### src/rtl/multicycle_controller.sv
`timescale 1ns/1ps
// multicycle_controller
//   Control FSM for a multi-cycle RV32I core with one shared ALU and one
//   unified instruction/data memory. Each instruction walks through
//   FETCH / DECODE / EXECUTE / MEM / WB states; this block drives the
//   datapath selects, write enables and ALUControl.
//
// Optional build macro: MCC_INSTRET_EN adds a 32-bit retired-instruction
//   counter output (instret) that counts instr_done pulses and wraps.
//
// Parameters:
//   FETCH_WAIT_MAX  FETCH cycles without mem_ready before err_timeout
//                   pulses; 0 disables the watchdog.
//
// Ports:
//   clk, rst_n            clock, asynchronous active-low reset
//   op, funct3, funct7b5  instruction fields from IR
//   Zero, SltOut          ALU flags used for branch resolution
//   mem_ready             memory finished the current access this cycle
//   PCWrite, IRWrite, RegWrite, MemWrite   write enables
//   AdrSrc, ResultSrc, ALUSrcA, ALUSrcB, ImmSrc, ALUControl  datapath selects
//   instr_done            pulse in the last state of each instruction
//   err_timeout           pulse when the fetch watchdog expires
//   instret               (MCC_INSTRET_EN only) retired-instruction count
module multicycle_controller #(
    parameter int FETCH_WAIT_MAX = 0
) (
    input  logic        clk,
    input  logic        rst_n,
    input  logic [6:0]  op,
    input  logic [2:0]  funct3,
    input  logic        funct7b5,
    input  logic        Zero,
    input  logic        SltOut,
    input  logic        mem_ready,
    output logic        PCWrite,
    output logic        AdrSrc,
    output logic        MemWrite,
    output logic        IRWrite,
    output logic [1:0]  ResultSrc,
    output logic [1:0]  ALUSrcA,
    output logic [1:0]  ALUSrcB,
    output logic [2:0]  ImmSrc,
    output logic [2:0]  ALUControl,
    output logic        RegWrite,
    output logic        instr_done,
    output logic        err_timeout
`ifdef MCC_INSTRET_EN
    ,
    output logic [31:0] instret
`endif
);

    typedef enum logic [3:0] {
        S_FETCH, S_DECODE, S_MEMADR, S_MEMREAD, S_MEMWB, S_MEMWRITE,
        S_EXECR, S_EXECI, S_ALUWB, S_BRANCH, S_JAL, S_JALR, S_JALRWB, S_LUI
    } state_t;

    localparam logic [6:0] OP_LOAD  = 7'b0000011;
    localparam logic [6:0] OP_STORE = 7'b0100011;
    localparam logic [6:0] OP_R     = 7'b0110011;
    localparam logic [6:0] OP_I     = 7'b0010011;
    localparam logic [6:0] OP_BR    = 7'b1100011;
    localparam logic [6:0] OP_JAL   = 7'b1101111;
    localparam logic [6:0] OP_JALR  = 7'b1100111;
    localparam logic [6:0] OP_LUI   = 7'b0110111;

    localparam logic [2:0] ALU_ADD = 3'b000;
    localparam logic [2:0] ALU_SUB = 3'b001;
    localparam logic [2:0] ALU_AND = 3'b010;
    localparam logic [2:0] ALU_OR  = 3'b011;
    localparam logic [2:0] ALU_XOR = 3'b100;
    localparam logic [2:0] ALU_SLT = 3'b101;

    localparam logic [2:0] IMM_I = 3'b000;
    localparam logic [2:0] IMM_S = 3'b001;
    localparam logic [2:0] IMM_B = 3'b010;
    localparam logic [2:0] IMM_J = 3'b011;
    localparam logic [2:0] IMM_U = 3'b100;

    state_t     r_state, w_next;
    logic       w_pcwrite, w_memwrite, w_irwrite, w_regwrite, w_done;
    logic       w_adrsrc;
    logic [1:0] w_resultsrc, w_srca, w_srcb;
    logic [2:0] w_immsrc, w_aluctl, w_alu_func;
    logic       w_br_take;
    logic       w_wd_fire;

    // Arithmetic op selection shared by EXECR and EXECI; only the register
    // form may turn add into sub (IR[30] is part of the immediate for addi).
    always_comb begin
        w_alu_func = ALU_ADD;
        case (funct3)
            3'b000:  w_alu_func = (r_state == S_EXECR && funct7b5) ? ALU_SUB : ALU_ADD;
            3'b010:  w_alu_func = ALU_SLT;
            3'b100:  w_alu_func = ALU_XOR;
            3'b110:  w_alu_func = ALU_OR;
            3'b111:  w_alu_func = ALU_AND;
            default: w_alu_func = ALU_ADD;
        endcase
    end

    always_comb begin
        w_br_take = 1'b0;
        case (funct3)
            3'b000:  w_br_take = Zero;
            3'b001:  w_br_take = ~Zero;
            3'b100:  w_br_take = SltOut;
            3'b101:  w_br_take = ~SltOut;
            default: w_br_take = 1'b0;
        endcase
    end

    always_ff @(posedge clk or negedge rst_n) begin
        if (!rst_n) r_state <= S_FETCH;
        else        r_state <= w_next;
    end

    always_comb begin
        w_next      = r_state;
        w_pcwrite   = 1'b0;
        w_adrsrc    = 1'b0;
        w_memwrite  = 1'b0;
        w_irwrite   = 1'b0;
        w_resultsrc = 2'b00;
        w_srca      = 2'b00;
        w_srcb      = 2'b00;
        w_immsrc    = IMM_I;
        w_aluctl    = ALU_ADD;
        w_regwrite  = 1'b0;
        w_done      = 1'b0;
        case (r_state)
            S_FETCH: begin
                w_srcb      = 2'b10;
                w_resultsrc = 2'b10;
                w_irwrite   = mem_ready;
                w_pcwrite   = mem_ready;
                if (mem_ready) w_next = S_DECODE;
            end
            S_DECODE: begin
                // Precompute the branch/jump target OldPC + imm into ALUOut.
                w_srca = 2'b01;
                w_srcb = 2'b01;
                case (op)
                    OP_JAL:   w_immsrc = IMM_J;
                    OP_STORE: w_immsrc = IMM_S;
                    OP_BR:    w_immsrc = IMM_B;
                    default:  w_immsrc = IMM_I;
                endcase
                case (op)
                    OP_LOAD, OP_STORE: w_next = S_MEMADR;
                    OP_R:              w_next = S_EXECR;
                    OP_I:              w_next = S_EXECI;
                    OP_BR:             w_next = S_BRANCH;
                    OP_JAL:            w_next = S_JAL;
                    OP_JALR:           w_next = S_JALR;
                    OP_LUI:            w_next = S_LUI;
                    default: begin
                        // Unsupported opcode retires as a NOP.
                        w_done = 1'b1;
                        w_next = S_FETCH;
                    end
                endcase
            end
            S_MEMADR: begin
                w_srca   = 2'b10;
                w_srcb   = 2'b01;
                w_immsrc = op[5] ? IMM_S : IMM_I;
                w_next   = op[5] ? S_MEMWRITE : S_MEMREAD;
            end
            S_MEMREAD: begin
                w_adrsrc = 1'b1;
                if (mem_ready) w_next = S_MEMWB;
            end
            S_MEMWB: begin
                w_resultsrc = 2'b01;
                w_regwrite  = 1'b1;
                w_done      = 1'b1;
                w_next      = S_FETCH;
            end
            S_MEMWRITE: begin
                w_adrsrc   = 1'b1;
                w_memwrite = 1'b1;
                w_done     = mem_ready;
                if (mem_ready) w_next = S_FETCH;
            end
            S_EXECR, S_EXECI: begin
                w_srca   = 2'b10;
                w_srcb   = (r_state == S_EXECI) ? 2'b01 : 2'b00;
                w_aluctl = w_alu_func;
                w_next   = S_ALUWB;
            end
            S_ALUWB: begin
                w_regwrite = 1'b1;
                w_done     = 1'b1;
                w_next     = S_FETCH;
            end
            S_BRANCH: begin
                // ALUOut still holds the target from DECODE; the ALU compares rs1/rs2.
                w_srca    = 2'b10;
                w_aluctl  = (funct3 == 3'b100 || funct3 == 3'b101) ? ALU_SLT : ALU_SUB;
                w_pcwrite = w_br_take;
                w_done    = 1'b1;
                w_next    = S_FETCH;
            end
            S_JAL: begin
                // PC <= target (ALUOut); ALU makes OldPC+4 for the link write.
                w_srca    = 2'b01;
                w_srcb    = 2'b10;
                w_pcwrite = 1'b1;
                w_next    = S_ALUWB;
            end
            S_JALR: begin
                w_srca      = 2'b10;
                w_srcb      = 2'b01;
                w_resultsrc = 2'b10;
                w_pcwrite   = 1'b1;
                w_next      = S_JALRWB;
            end
            S_JALRWB: begin
                w_srca      = 2'b01;
                w_srcb      = 2'b10;
                w_resultsrc = 2'b10;
                w_regwrite  = 1'b1;
                w_done      = 1'b1;
                w_next      = S_FETCH;
            end
            S_LUI: begin
                w_immsrc    = IMM_U;
                w_resultsrc = 2'b11;
                w_regwrite  = 1'b1;
                w_done      = 1'b1;
                w_next      = S_FETCH;
            end
            default: w_next = S_FETCH;
        endcase
    end

    // Fetch watchdog: fires on the FETCH_WAIT_MAX-th consecutive stalled
    // FETCH cycle, then restarts counting while remaining in FETCH.
    generate
        if (FETCH_WAIT_MAX > 0) begin : g_wd
            localparam int CW = (FETCH_WAIT_MAX > 1) ? $clog2(FETCH_WAIT_MAX) : 1;
            logic [CW-1:0] r_wd_cnt;
            assign w_wd_fire = (r_state == S_FETCH) && !mem_ready &&
                               (r_wd_cnt == CW'(FETCH_WAIT_MAX - 1));
            always_ff @(posedge clk or negedge rst_n) begin
                if (!rst_n)
                    r_wd_cnt <= '0;
                else if (r_state == S_FETCH && !mem_ready && !w_wd_fire)
                    r_wd_cnt <= r_wd_cnt + 1'b1;
                else
                    r_wd_cnt <= '0;
            end
        end else begin : g_no_wd
            assign w_wd_fire = 1'b0;
        end
    endgenerate

    // Enables are gated by rst_n so nothing writes once reset falls, even
    // though FETCH itself would pass mem_ready through.
    assign PCWrite     = w_pcwrite  & rst_n;
    assign IRWrite     = w_irwrite  & rst_n;
    assign RegWrite    = w_regwrite & rst_n;
    assign MemWrite    = w_memwrite & rst_n;
    assign instr_done  = w_done     & rst_n;
    assign err_timeout = w_wd_fire  & rst_n;
    assign AdrSrc      = w_adrsrc;
    assign ResultSrc   = w_resultsrc;
    assign ALUSrcA     = w_srca;
    assign ALUSrcB     = w_srcb;
    assign ImmSrc      = w_immsrc;
    assign ALUControl  = w_aluctl;

`ifdef MCC_INSTRET_EN
    logic [31:0] r_instret;
    always_ff @(posedge clk or negedge rst_n) begin
        if (!rst_n)          r_instret <= '0;
        else if (instr_done) r_instret <= r_instret + 32'd1;
    end
    assign instret = r_instret;
`endif

endmodule

### config.mk
export PLATFORM = ihp-sg13g2
export DESIGN_NAME = multicycle_controller
export DESIGN_NICKNAME = d
export VERILOG_FILES = /design/src/rtl/multicycle_controller.sv
export SDC_FILE = /design/constraint.sdc
export NUM_CORES = 1
export LEC_CHECK = 0
export ABC_CLOCK_PERIOD_IN_PS = 1720
export BUFFER_PORTS_ARGS = -buffer_cell sg13g2_buf_2
export CAP_MARGIN = 20
export CORE_AREA = 25 25 88 91
export DETAILED_ROUTE_END_ITERATION = 8
export DIE_AREA = 0 0 113 116
export SKIP_CTS_REPAIR_TIMING = 1
export SYNTH_ARGS = -nofsm -noshare
export SYNTH_HDL_FRONTEND = slang
export SYNTH_SLANG_ARGS = --single-unit
### constraint.sdc
create_clock -name clk -period 1.72 [get_ports clk]
set_input_delay 0.344 -clock clk [delete_from_list [all_inputs] [get_ports clk]]
set_output_delay 0.344 -clock clk [all_outputs]
set_load 0.02 [all_outputs]
Word level (Yosys, flattened, before mapping) --
Cells that the tools add are included.
Word-level totals: flip-flop bits (word level) 4, input port bits 16, output and inout bits 19, word-level logic and storage cells 81
Operators by class: equal/unequal tests 30, multiplexer cells 25, bitwise gates (word level) 7, reduce and logical (&&, ||, !) cells 18
Operators by type and width (count):
- 4-bit case mux with 7 select lines | 2
- 4-bit equality test (second input constant) | 6
- 7-bit by 6-bit equality test with 1-bit output (second input constant) | 3
- 7-bit equality test (second input constant) | 3
- 2-bit case mux with 3 select lines | 3
- 4-bit by 3-bit equality test with 1-bit output (second input constant) | 4
- 3-bit case mux with 5 select lines | 1
- 3-bit OR reduction | 5
- 3-bit equality test (second input constant) | 4
- 4-bit 2-to-1 mux | 3
- 5-bit OR reduction | 2
- 3-bit case mux with 3 select lines | 1
- 4-bit by 2-bit equality test with 1-bit output (second input constant) | 2
- 1-bit 2-to-1 mux | 8
- 2-bit OR reduction | 4
- 8-bit OR reduction | 1
- 7-bit by 2-bit equality test with 1-bit output (second input constant) | 1
- 7-bit by 5-bit equality test with 1-bit output (second input constant) | 1
- 3-bit 2-to-1 mux | 2
- 2-bit != test (second input constant) | 3
- 1-bit case mux with 3 select lines | 2
- 3-bit case mux with 2 select lines | 1
- 1-bit AND | 5
- 4-bit by 1-bit equality test with 1-bit output (second input constant) | 1
- 11 further kinds | 12

Longest topological paths before layout --
Gate-level depths: netlist (run 1).
word-level depth 5, depth in mapped cells 6, depth with buffers taken out 4

Least setup slack after synthesis (run 1) --
Ideal clock, no wire load.
path kind in2out, from in funct3[2], to out PCWrite, arrival 903 ps, slack 473 ps, stages on the path 4, path buffers 0, cells stage by stage mux2_1 -> xnor2_1 -> or4_1 -> a21oi_1
On the way: longest elaborated chain between the ends 4
Ends and longest elaborated chain:
- start: declaration | line 31 | input logic [2:0] funct3,
- 3-bit equality test, or another cell as far along | line 105 | case (funct3)
- 1-bit case mux with 4 select lines * | line 105
- 1-bit case mux with 3 select lines * | line 132 | case (r_state)
- 1-bit AND * | line 262 | assign PCWrite = w_pcwrite & rst_n;
- end: declaration | line 36 | output logic PCWrite,
Mark *: on every way between the ends. The rest lies on a longest branch, timed or not.

Worst setup path after layout (run 1) --
from reg r_state[1], to out instr_done
On the way: longest elaborated chain between the ends 4
Ends and longest elaborated chain:
- start: declaration | line 81 | state_t r_state, w_next;
- start signal: assignment | line 116 | else r_state <= w_next;
- 4-bit equality test / 4-bit by 3-bit equality test with 1-bit output (equally long branches) | line 132
- 5-bit OR reduction (no source line)
- 1-bit case mux with 3 select lines * | line 132
- 1-bit AND * | line 266 | assign instr_done = w_done & rst_n;
- end: declaration | line 46 | output logic instr_done,
Marked as above.

==> results of run 1 <==
==> synthesized netlist by cell type, types with 2 or more instances <==
master    instances
or2_1             3
a21oi_1           8
nor2b_1           8
buf_1             7
dfrbpq_1          4
nor4_1            7
nand3_1           8
o21ai_1          21
xnor2_1           2
nand2_1           7
xor2_1            2
nand4_1           2
nor2_1           14
inv_1             6
and4_1            2
nor3_1            4
nand2b_1          5
mux2_1            3
a21o_1            3
and2_1            3
buf_8             3
==> worst min path at each step <==
stage                     cells after the start          to  startpoint  slack (ns)
after floorplan                               3  r_state[1]  r_state[3]        0.37
after global placement                        3  r_state[1]  r_state[3]        0.44
after detailed placement                      3  r_state[1]  r_state[3]        0.42
after CTS                                     1  r_state[2]       rst_n        0.44
after global routing                          1  r_state[2]       rst_n        0.44
final                                         3  r_state[1]  r_state[3]        0.44
==> cells by family (layout without fill, tap and decap cells) <==
logic type	count (synthesis)	in the layout	share of synthesized area [%]
compound gates	33	33	22.11
xor+xnor	4	4	4.113
other cells	1	1	0.5142
mux	3	3	3.856
flops	4	4	13.88
simple gates	67	67	43.45
buf+inv	18	56	12.08
==> cell type report <==
class,count,area share (%)
Sequential cell,4,11.51
Multi-Input combinational cell,107,60.98
Inverter,7,2.345
Clock buffer,3,1.599
Tie cell,1,0.4264
Timing Repair Buffer,46,23.13
==> worst reg2reg max path: cells and delay by family, from the launching register on <==
family / cells / stage delay [ns]
buffers and inverters: 1 / 0.18
AO/OA/AOI/OAI: 1 / 0.13
XOR/XNOR: 1 / 0.20
AND/OR/NAND/NOR: 1 / 0.09
multiplexers: 1 / 0.17
flip-flops: 1 / 0.24
==> where the power goes <==
group          internal, mW  switching (mW)  total, mW
logic                0.0585          0.0841      0.143
registers             0.132         0.00505      0.137
clock network        0.0339          0.0211     0.0551
total                 0.224           0.110      0.334
==> cell usage in the layout, fill, tap and decap left out, drive strengths merged, types with 5 or more instances in the layout <==
cell type  netlist  routed
o21ai           21      21
nor2b            9       9
a21oi            8       8
inv              7       7
nor4             7       7
nand2            7       7
nand2b           5       5
buf             11      49
nand3            8       8
nor2            14      14
==> metal layers <==
layer	vias up	track usage (%)	share of wire [%]
Metal1	528	-	-
Metal2	440	10.65	58
Metal4	0	0	0.83
Metal3	12	5.991	42
Metal5	-	0	0
==> flow_metrics.py, run 1 <==
metrics = {
    "worst_setup_path": {
        "critPathMaxStageDelay_ns": 0.24,
        "cp-start-kind": "flip-flop",
        "critPathTopFamily": "simple AND/OR/NAND/NOR gates",
        "timing.critical_path.fanout_max": 8,
        "regToRegEndpoint": "r_state[2]",
        "path_buf_inv": 1,
        "worstPathRequired_ns": 1.38,
        "reg2regPathDepth": 5,
        "worstSetupPathDepth": 5,
        "cp_slowest_cell": "dfrbpq_1",
        "path_cells": "nand2b_1 -> nor2_1 -> nand3_1 -> o21ai_1 -> buf_2",
        "timing.rr.start": "r_state[2]",
        "reg2reg_slack_ns": 0.59,
        "critPathCapture": "instr_done",
        "startpoint": "r_state[1]",
        "cp-end-kind": "primary output",
        "arrival_ns": 1.12,
        "path_class": "flip-flop to primary output",
    },
    "final_layout": {
        "layout.nets": 186,
        "drive_gt1_share_pct": 22.62,
        "area_growth_pct": 20.57,
        "final_area_mm2": 0.001702,
        "final_util_pct": 42.44,
        "multiInputGateArea_mm2": 0.001038,
        "diodes": 0,
        "fillers": 288,
        "largest_reg_flops": 4,
        "seq_area_um2": 196.0,
        "largest_register": "r_state",
        "reg_top3": "r_state: 4 flops",
        "fin_cells": 168,
    },
    "power_and_ir_drop": {
        "leakage_nw": 145.6,
        "peakVddDrop_uv": 920.9,
        "total_power_uw": 334.4,
        "pwr_density_cell_mw_per_mm2": 196.5,
    },
    "clocking": {
        "cts.sinks": 4,
        "numCtsBuffers": 3,
        "clkLatencyLatePin_ns": 0.13,
        "root_buffer": "buf_2",
        "clk_path_buf_depth": 2,
        "clkTransAtPathRegs_ns": 0.03,
        "cts_tree": "built",
        "htreeDepth": 1,
    },
    "synth": {
        "synth_cell_types": 29,
        "syn_area_per_cell_um2": 10.86,
        "netlist_top_cells_area": "dfrbpq_1, o21ai_1, nor2_1",
        "synth_cells": 130,
        "synth_top_cell_area_share_pct": 13.88,
        "synth_area_leader_cell": "dfrbpq_1",
        "ys_seq_elements": 4,
        "ys_warn_count": 1,
        "syn_nets": 146,
        "synth_area_mm2": 0.001412,
        "synth-main-ff-cell": "dfrbpq_1",
        "yosysSeqAreaShare_pct": 13.88,
    },
    "place": {
        "post-place-ws_ns": 0.3403,
        "dp_hpwl_um": 3288,
        "dpl_cell_area_mm2": 0.001675,
        "portBuffers": 33,
        "place_inst": 165,
        "gp_congestion": 0.5164,
    },
    "grt": {
        "grt.total_usage_pct": 4.047,
        "grt_pass1_vias": 1006,
        "grt_max_degree": 9,
        "grt_pass1_wl_um": 6098,
        "antenna_found_initial": 0,
        "overflow": 0,
    },
    "sta": {
        "setup_viol": 0,
        "timing.hold.ws_ns": 0.4393,
        "period_share_pct": 85.00,
        "min_period_ns": 1.462,
        "relSlewSlack_pct": 88.98,
        "rsz0062_at_grt": "no",
        "setup_ws_ns": 0.2580,
        "worst_pin_slew_ns": 0.2764,
        "fmax_ghz": 0.6840,
        "drv_slew": 0,
        "fin_worst_skew_ns": 0.0009890,
        "fin_tns_setup_ns": 0,
        "hold_viol": 0,
        "drv_fanout": 0,
    },
    "die": {
        "well_tap_count": 0,
        "rows": 17,
        "die_h_um": 116,
        "die_w_um": 113,
        "die_area_mm2": 0.01311,
        "initial_utilization_pct": 35.20,
        "core-area_mm2": 0.004010,
        "pin_count": 35,
    },
    "job": {
        "drv_cap": 0,
    },
    "drt": {
        "drt-initial-drc-count": 52,
        "viasPerCell": 5.833,
        "wirelength_um": 3858,
        "via_count": 980,
        "drt-pass1-iter-count": 4,
        "detail_route.wl_per_cell_um": 22.96,
        "wl_metal2_um": 2220,
        "wl_metal3_um": 1605,
        "drc": 0,
        "ant_nets": 0,
        "wl_metal4_um": 32,
    },
    "hold_path": {
        "hp-class": "flip-flop to flip-flop",
    },
    "run_status": {
        "outcome": "completed",
    },
}
Power figures use the tool's default switching activity.
==> run 2, diff against run 1 <==
ABC_CLOCK_PERIOD_IN_PS = 1470   (was 1720)
clock period = 1.47 ns   (was 1.72 ns; I/O delays follow)
==> run 2 against run 1 <==
Register-to-register slack got worse by 0.22 ns; sequential share of layout area fell by 0.20 points; critical path depth up 1; first-iteration DRC count is 17% higher; largest cell class unchanged; largest power group unchanged.
==> flow_metrics.py, run 2 (same netlist as run 1, synthesis figures left out) <==
metrics = {
    "run_status": {
        "outcome": "completed",
    },
    "grt": {
        "grt_max_degree": 9,
        "grt.total_usage_pct": 4.204,
        "antenna_found_initial": 0,
        "overflow": 0,
        "grt_pass1_vias": 1019,
        "grt_pass1_wl_um": 6235,
    },
    "worst_setup_path": {
        "worstPathRequired_ns": 1.18,
        "timing.rr.start": "r_state[2]",
        "startpoint": "r_state[3]",
        "arrival_ns": 1.07,
        "path_class": "flip-flop to primary output",
        "cp-end-kind": "primary output",
        "cp-start-kind": "flip-flop",
        "timing.critical_path.fanout_max": 8,
    },
    "die": {
        "die_h_um": 116,
        "core-area_mm2": 0.004010,
        "die_area_mm2": 0.01311,
        "die_w_um": 113,
        "initial_utilization_pct": 35.20,
        "pin_count": 35,
        "well_tap_count": 0,
        "rows": 17,
    },
    "job": {
        "drv_cap": 0,
    },
    "final_layout": {
        "fillers": 289,
        "drive_gt1_share_pct": 28.40,
        "final_common_cell": "buf_2",
        "multiInputGateArea_mm2": 0.001058,
        "seq_area_um2": 197.8,
        "largest_reg_flops": 4,
        "layout_common_cells": "buf_2, o21ai_1, nor2_1",
        "reg_top3": "r_state: 4 flops",
        "largest_register": "r_state",
        "diodes": 0,
        "area_growth_pct": 23.78,
        "layout.nets": 187,
    },
    "sta": {
        "worst_pin_slew_ns": 0.2144,
        "drv_slew": 0,
        "hold_viol": 0,
        "fin_worst_skew_ns": 0.006415,
        "fmax_ghz": 0.7325,
        "fin_tns_setup_ns": 0,
        "drv_fanout": 0,
        "timing.hold.ws_ns": 0.3720,
        "min_period_ns": 1.365,
        "period_share_pct": 92.87,
        "rsz0062_at_grt": "no",
        "relSlewSlack_pct": 91.45,
        "setup_viol": 0,
    },
    "drt": {
        "via_count": 990,
        "ant_nets": 0,
        "wirelength_um": 3996,
        "viasPerCell": 5.858,
        "drc": 0,
        "drt-initial-drc-count": 61,
        "drt-pass1-iter-count": 4,
        "detail_route.wl_per_cell_um": 23.64,
    },
    "hold_path": {
        "hp-class": "flip-flop to flip-flop",
        "min_from": "r_state[1]",
    },
    "clocking": {
        "root_buffer": "buf_2",
        "clk_path_buf_depth": 2,
        "cts.sinks": 4,
        "clkLatencyLatePin_ns": 0.14,
        "clkTransAtPathRegs_ns": 0.03,
        "htreeDepth": 1,
        "numCtsBuffers": 3,
        "cts_tree": "built",
    },
    "place": {
        "portBuffers": 33,
        "gp_congestion": 0.5087,
        "dp_hpwl_um": 3338,
    },
    "power_and_ir_drop": {
        "leakage_nw": 143.5,
        "peakVddDrop_uv": 3330,
        "pwr_density_cell_mw_per_mm2": 229.7,
    },
}
run 2: area by class of cell:
class	instances	area share, %
Clock buffer	3	1.558
Inverter	7	2.285
Tie cell	1	0.4154
Timing Repair Buffer	47	23.88
Multi-Input combinational cell	107	60.54
Sequential cell	4	11.32
run 2: where the power goes:
part / internal (mW) / switching [mW] / total, mW
clock: 0.0398 / 0.0295 / 0.0694
sequential: 0.154 / 0.00672 / 0.161
combinational: 0.0711 / 0.0999 / 0.171
total: 0.265 / 0.136 / 0.401
run 2: final timing paths:
path | slack [ns] | to | cells after the start
max in group asynchronous | 1.05 | r_state[3] | 1
min in group asynchronous | 0.39 | r_state[2] | 1
worst min-delay path | 0.37 | r_state[3] | 2
worst max register to register | 0.37 | r_state[2] | 7
worst max-delay path | 0.10 | ALUSrcA[1] | 6
worst min register to register | 0.37 | r_state[3] | 2
run 2: metrics by stage:
step / utilization (%) / setup WS (ns) / instance area, µm² / instances / total power, mW
finish: 43.57 / 0.1047 / 1747 / 169 / 0.4014
global placement: 41.72 / 0.2053 / 1673 / 164 / 0.3272
detailed placement: 41.72 / 0.1909 / 1673 / 164 / 0.3291
floorplan: - / 0.3119 / 1412 / 130 / 0.2747
CTS: 42.40 / 0.07131 / 1700 / 167 / 0.3975
global route: 43.57 / 0.00002176 / 1747 / 169 / 0.4279
run 2: layer usage:
layer,vias up,part of all wire (%),GRT usage (%),wire length (µm)
Metal1,530,-,-,-
Metal2,449,58,11.18,2316
Metal3,11,41,6.131,1646
Metal4,0,0.83,0,33
Metal5,-,0,0,0
run 2: worst max-delay path, stage by stage (launching register included):
cell      delay, ns
dfrbpq_1       0.27
buf_2          0.15
buf_2          0.12
buf_1          0.12
nor2_1         0.06
mux2_1         0.11
buf_2          0.10
==> run 3, diff against run 2 <==
CELL_PAD_IN_SITES_DETAIL_PLACEMENT = 1   (was not set)
CELL_PAD_IN_SITES_GLOBAL_PLACEMENT = 1   (was not set)
CORE_AREA = not set   (was 25 25 88 91)
CORE_MARGIN = 25   (was not set)
CORE_UTILIZATION = 36   (was not set)
DIE_AREA = not set   (was 0 0 113 116)
PLACE_DENSITY_LB_ADDON = 0.1   (was not set)
==> run 3 against run 2 <==
First-iteration DRC count decreased by 16%; die area decreased by 3.2%; utilization increased by 2.8 points; wire length increased by 5.4%; critical path depth increased by 1; clock skew decreased by 0.0054 ns; sequential power about the same; non-clock buffer count unchanged; sequential share of layout area increased by 0.071 points; total power decreased by 0.53%.
==> flow_metrics.py, run 3 (same netlist as run 1, synthesis figures left out) <==
metrics = {
    "clocking": {
        "root_buffer": "buf_2",
        "clkLatencyLatePin_ns": 0.13,
        "htreeDepth": 1,
        "clkTransAtPathRegs_ns": 0.03,
        "cts_tree": "built",
        "numCtsBuffers": 3,
        "clk_path_buf_depth": 2,
        "cts.sinks": 4,
    },
    "sta": {
        "fmax_ghz": 0.7308,
        "worst_pin_slew_ns": 0.2059,
        "period_share_pct": 93.08,
        "relSlewSlack_pct": 91.79,
        "drv_slew": 0,
        "setup_viol": 0,
        "hold_viol": 0,
        "fin_worst_skew_ns": 0.0009722,
        "timing.hold.ws_ns": 0.3942,
        "rsz0062_at_grt": "no",
        "drv_fanout": 0,
        "min_period_ns": 1.368,
        "fin_tns_setup_ns": 0,
    },
    "worst_setup_path": {
        "worstPathRequired_ns": 1.18,
        "critPathMaxStageDelay_ns": 0.22,
        "timing.rr.start": "r_state[2]",
        "path_cells": "buf_2 -> buf_1 -> buf_1 -> a21oi_1 -> o21ai_1 -> o21ai_1 -> buf_2",
        "startpoint": "r_state[3]",
        "cp-end-kind": "primary output",
        "arrival_ns": 1.07,
        "timing.critical_path.fanout_max": 8,
        "critPathCapture": "ALUSrcB[0]",
        "path_class": "flip-flop to primary output",
        "reg2regPathDepth": 5,
        "regToRegEndpoint": "r_state[2]",
        "cp-start-kind": "flip-flop",
        "cp_slowest_cell": "dfrbpq_2",
        "reg2reg_slack_ns": 0.36,
    },
    "drt": {
        "viasPerCell": 6.130,
        "via_count": 1036,
        "drc": 0,
        "drt-pass1-iter-count": 4,
        "detail_route.wl_per_cell_um": 24.92,
        "ant_nets": 0,
        "wirelength_um": 4212,
        "drt-initial-drc-count": 51,
    },
    "power_and_ir_drop": {
        "leakage_nw": 111.1,
        "peakVddDrop_uv": 1756,
        "pwr_density_cell_mw_per_mm2": 229.9,
    },
    "place": {
        "portBuffers": 33,
        "gp_congestion": 0.5099,
        "dp_hpwl_um": 3586,
    },
    "die": {
        "rows": 16,
        "die_area_mm2": 0.01268,
        "initial_utilization_pct": 37.69,
        "die_w_um": 112.6,
        "well_tap_count": 0,
        "core-area_mm2": 0.003745,
        "die_h_um": 112.6,
        "pin_count": 35,
    },
    "final_layout": {
        "layout.nets": 187,
        "area_growth_pct": 23.01,
        "largest_register": "r_state",
        "reg_top3": "r_state: 4 flops",
        "diodes": 0,
        "largest_reg_flops": 4,
        "final_common_cell": "buf_2",
        "fillers": 318,
        "layout_common_cells": "buf_2, o21ai_1, nor2_1",
        "final_util_pct": 46.37,
        "drive_gt1_share_pct": 26.63,
    },
    "job": {
        "drv_cap": 0,
    },
    "grt": {
        "antenna_found_initial": 0,
        "grt_max_degree": 9,
        "grt_pass1_wl_um": 6948,
        "grt_pass1_vias": 1142,
        "overflow": 0,
        "grt.total_usage_pct": 4.793,
    },
    "hold_path": {
        "hp-class": "primary input to asynchronous set/reset pin",
    },
    "run_status": {
        "outcome": "completed",
    },
}
## run 3: per-layer routing
layer / wire length, µm / global-route usage [%] / share of wire, % / vias to the layer above
Metal1: - / - / - / 533
Metal2: 2241 / 11.88 / 53 / 487
Metal3: 1903 / 7.768 / 45 / 16
Metal4: 67 / 0 / 1.6 / 0
Metal5: 0 / 0 / 0 / -
## run 3: through the flow
| step | total power, mW | cell area [µm²] | cells | setup slack, ns |
|---|---|---|---|---|
| finish | 0.3992 | 1736 | 169 | 0.1017 |
| floorplan | 0.2747 | 1412 | 130 | 0.3119 |
| CTS | 0.4018 | 1706 | 168 | 0.04318 |
| global placement | 0.3292 | 1678 | 165 | 0.2007 |
| detailed placement | 0.3334 | 1678 | 165 | 0.1906 |
| global route | 0.4342 | 1736 | 169 | 0.004913 |
## run 3: worst min path at each step
stage	startpoint	endpoint	slack (ns)
after detailed placement	r_state[1]	r_state[3]	0.43
after global routing	rst_n	r_state[0]	0.38
after floorplan	r_state[3]	r_state[1]	0.37
final	rst_n	r_state[0]	0.39
after CTS	rst_n	r_state[0]	0.39
after global placement	r_state[1]	r_state[3]	0.43
## run 3: final cells by class
cell class,instances,area [µm²],share of cell area (%)
Multi-Input combinational cell,107,1058,60.92
Sequential cell,4,197.8,11.39
Inverter,7,39.92,2.299
Timing Repair Buffer,47,406.4,23.41
Clock buffer,3,27.22,1.567
Tie cell,1,7.258,0.4180
## run 3: critical path: cells and delay by family, from the launching register on
family	cells	cell delay, ns
flip-flops	1	0.22
AO/OA/AOI/OAI	3	0.22
buffers and inverters	4	0.50
## run 3: where the power goes
group / internal (mW) / switching, mW / total [mW]
clock: 0.0397 / 0.0253 / 0.0651
sequential: 0.154 / 0.00599 / 0.160
combinational: 0.0710 / 0.103 / 0.174
total: 0.265 / 0.134 / 0.399
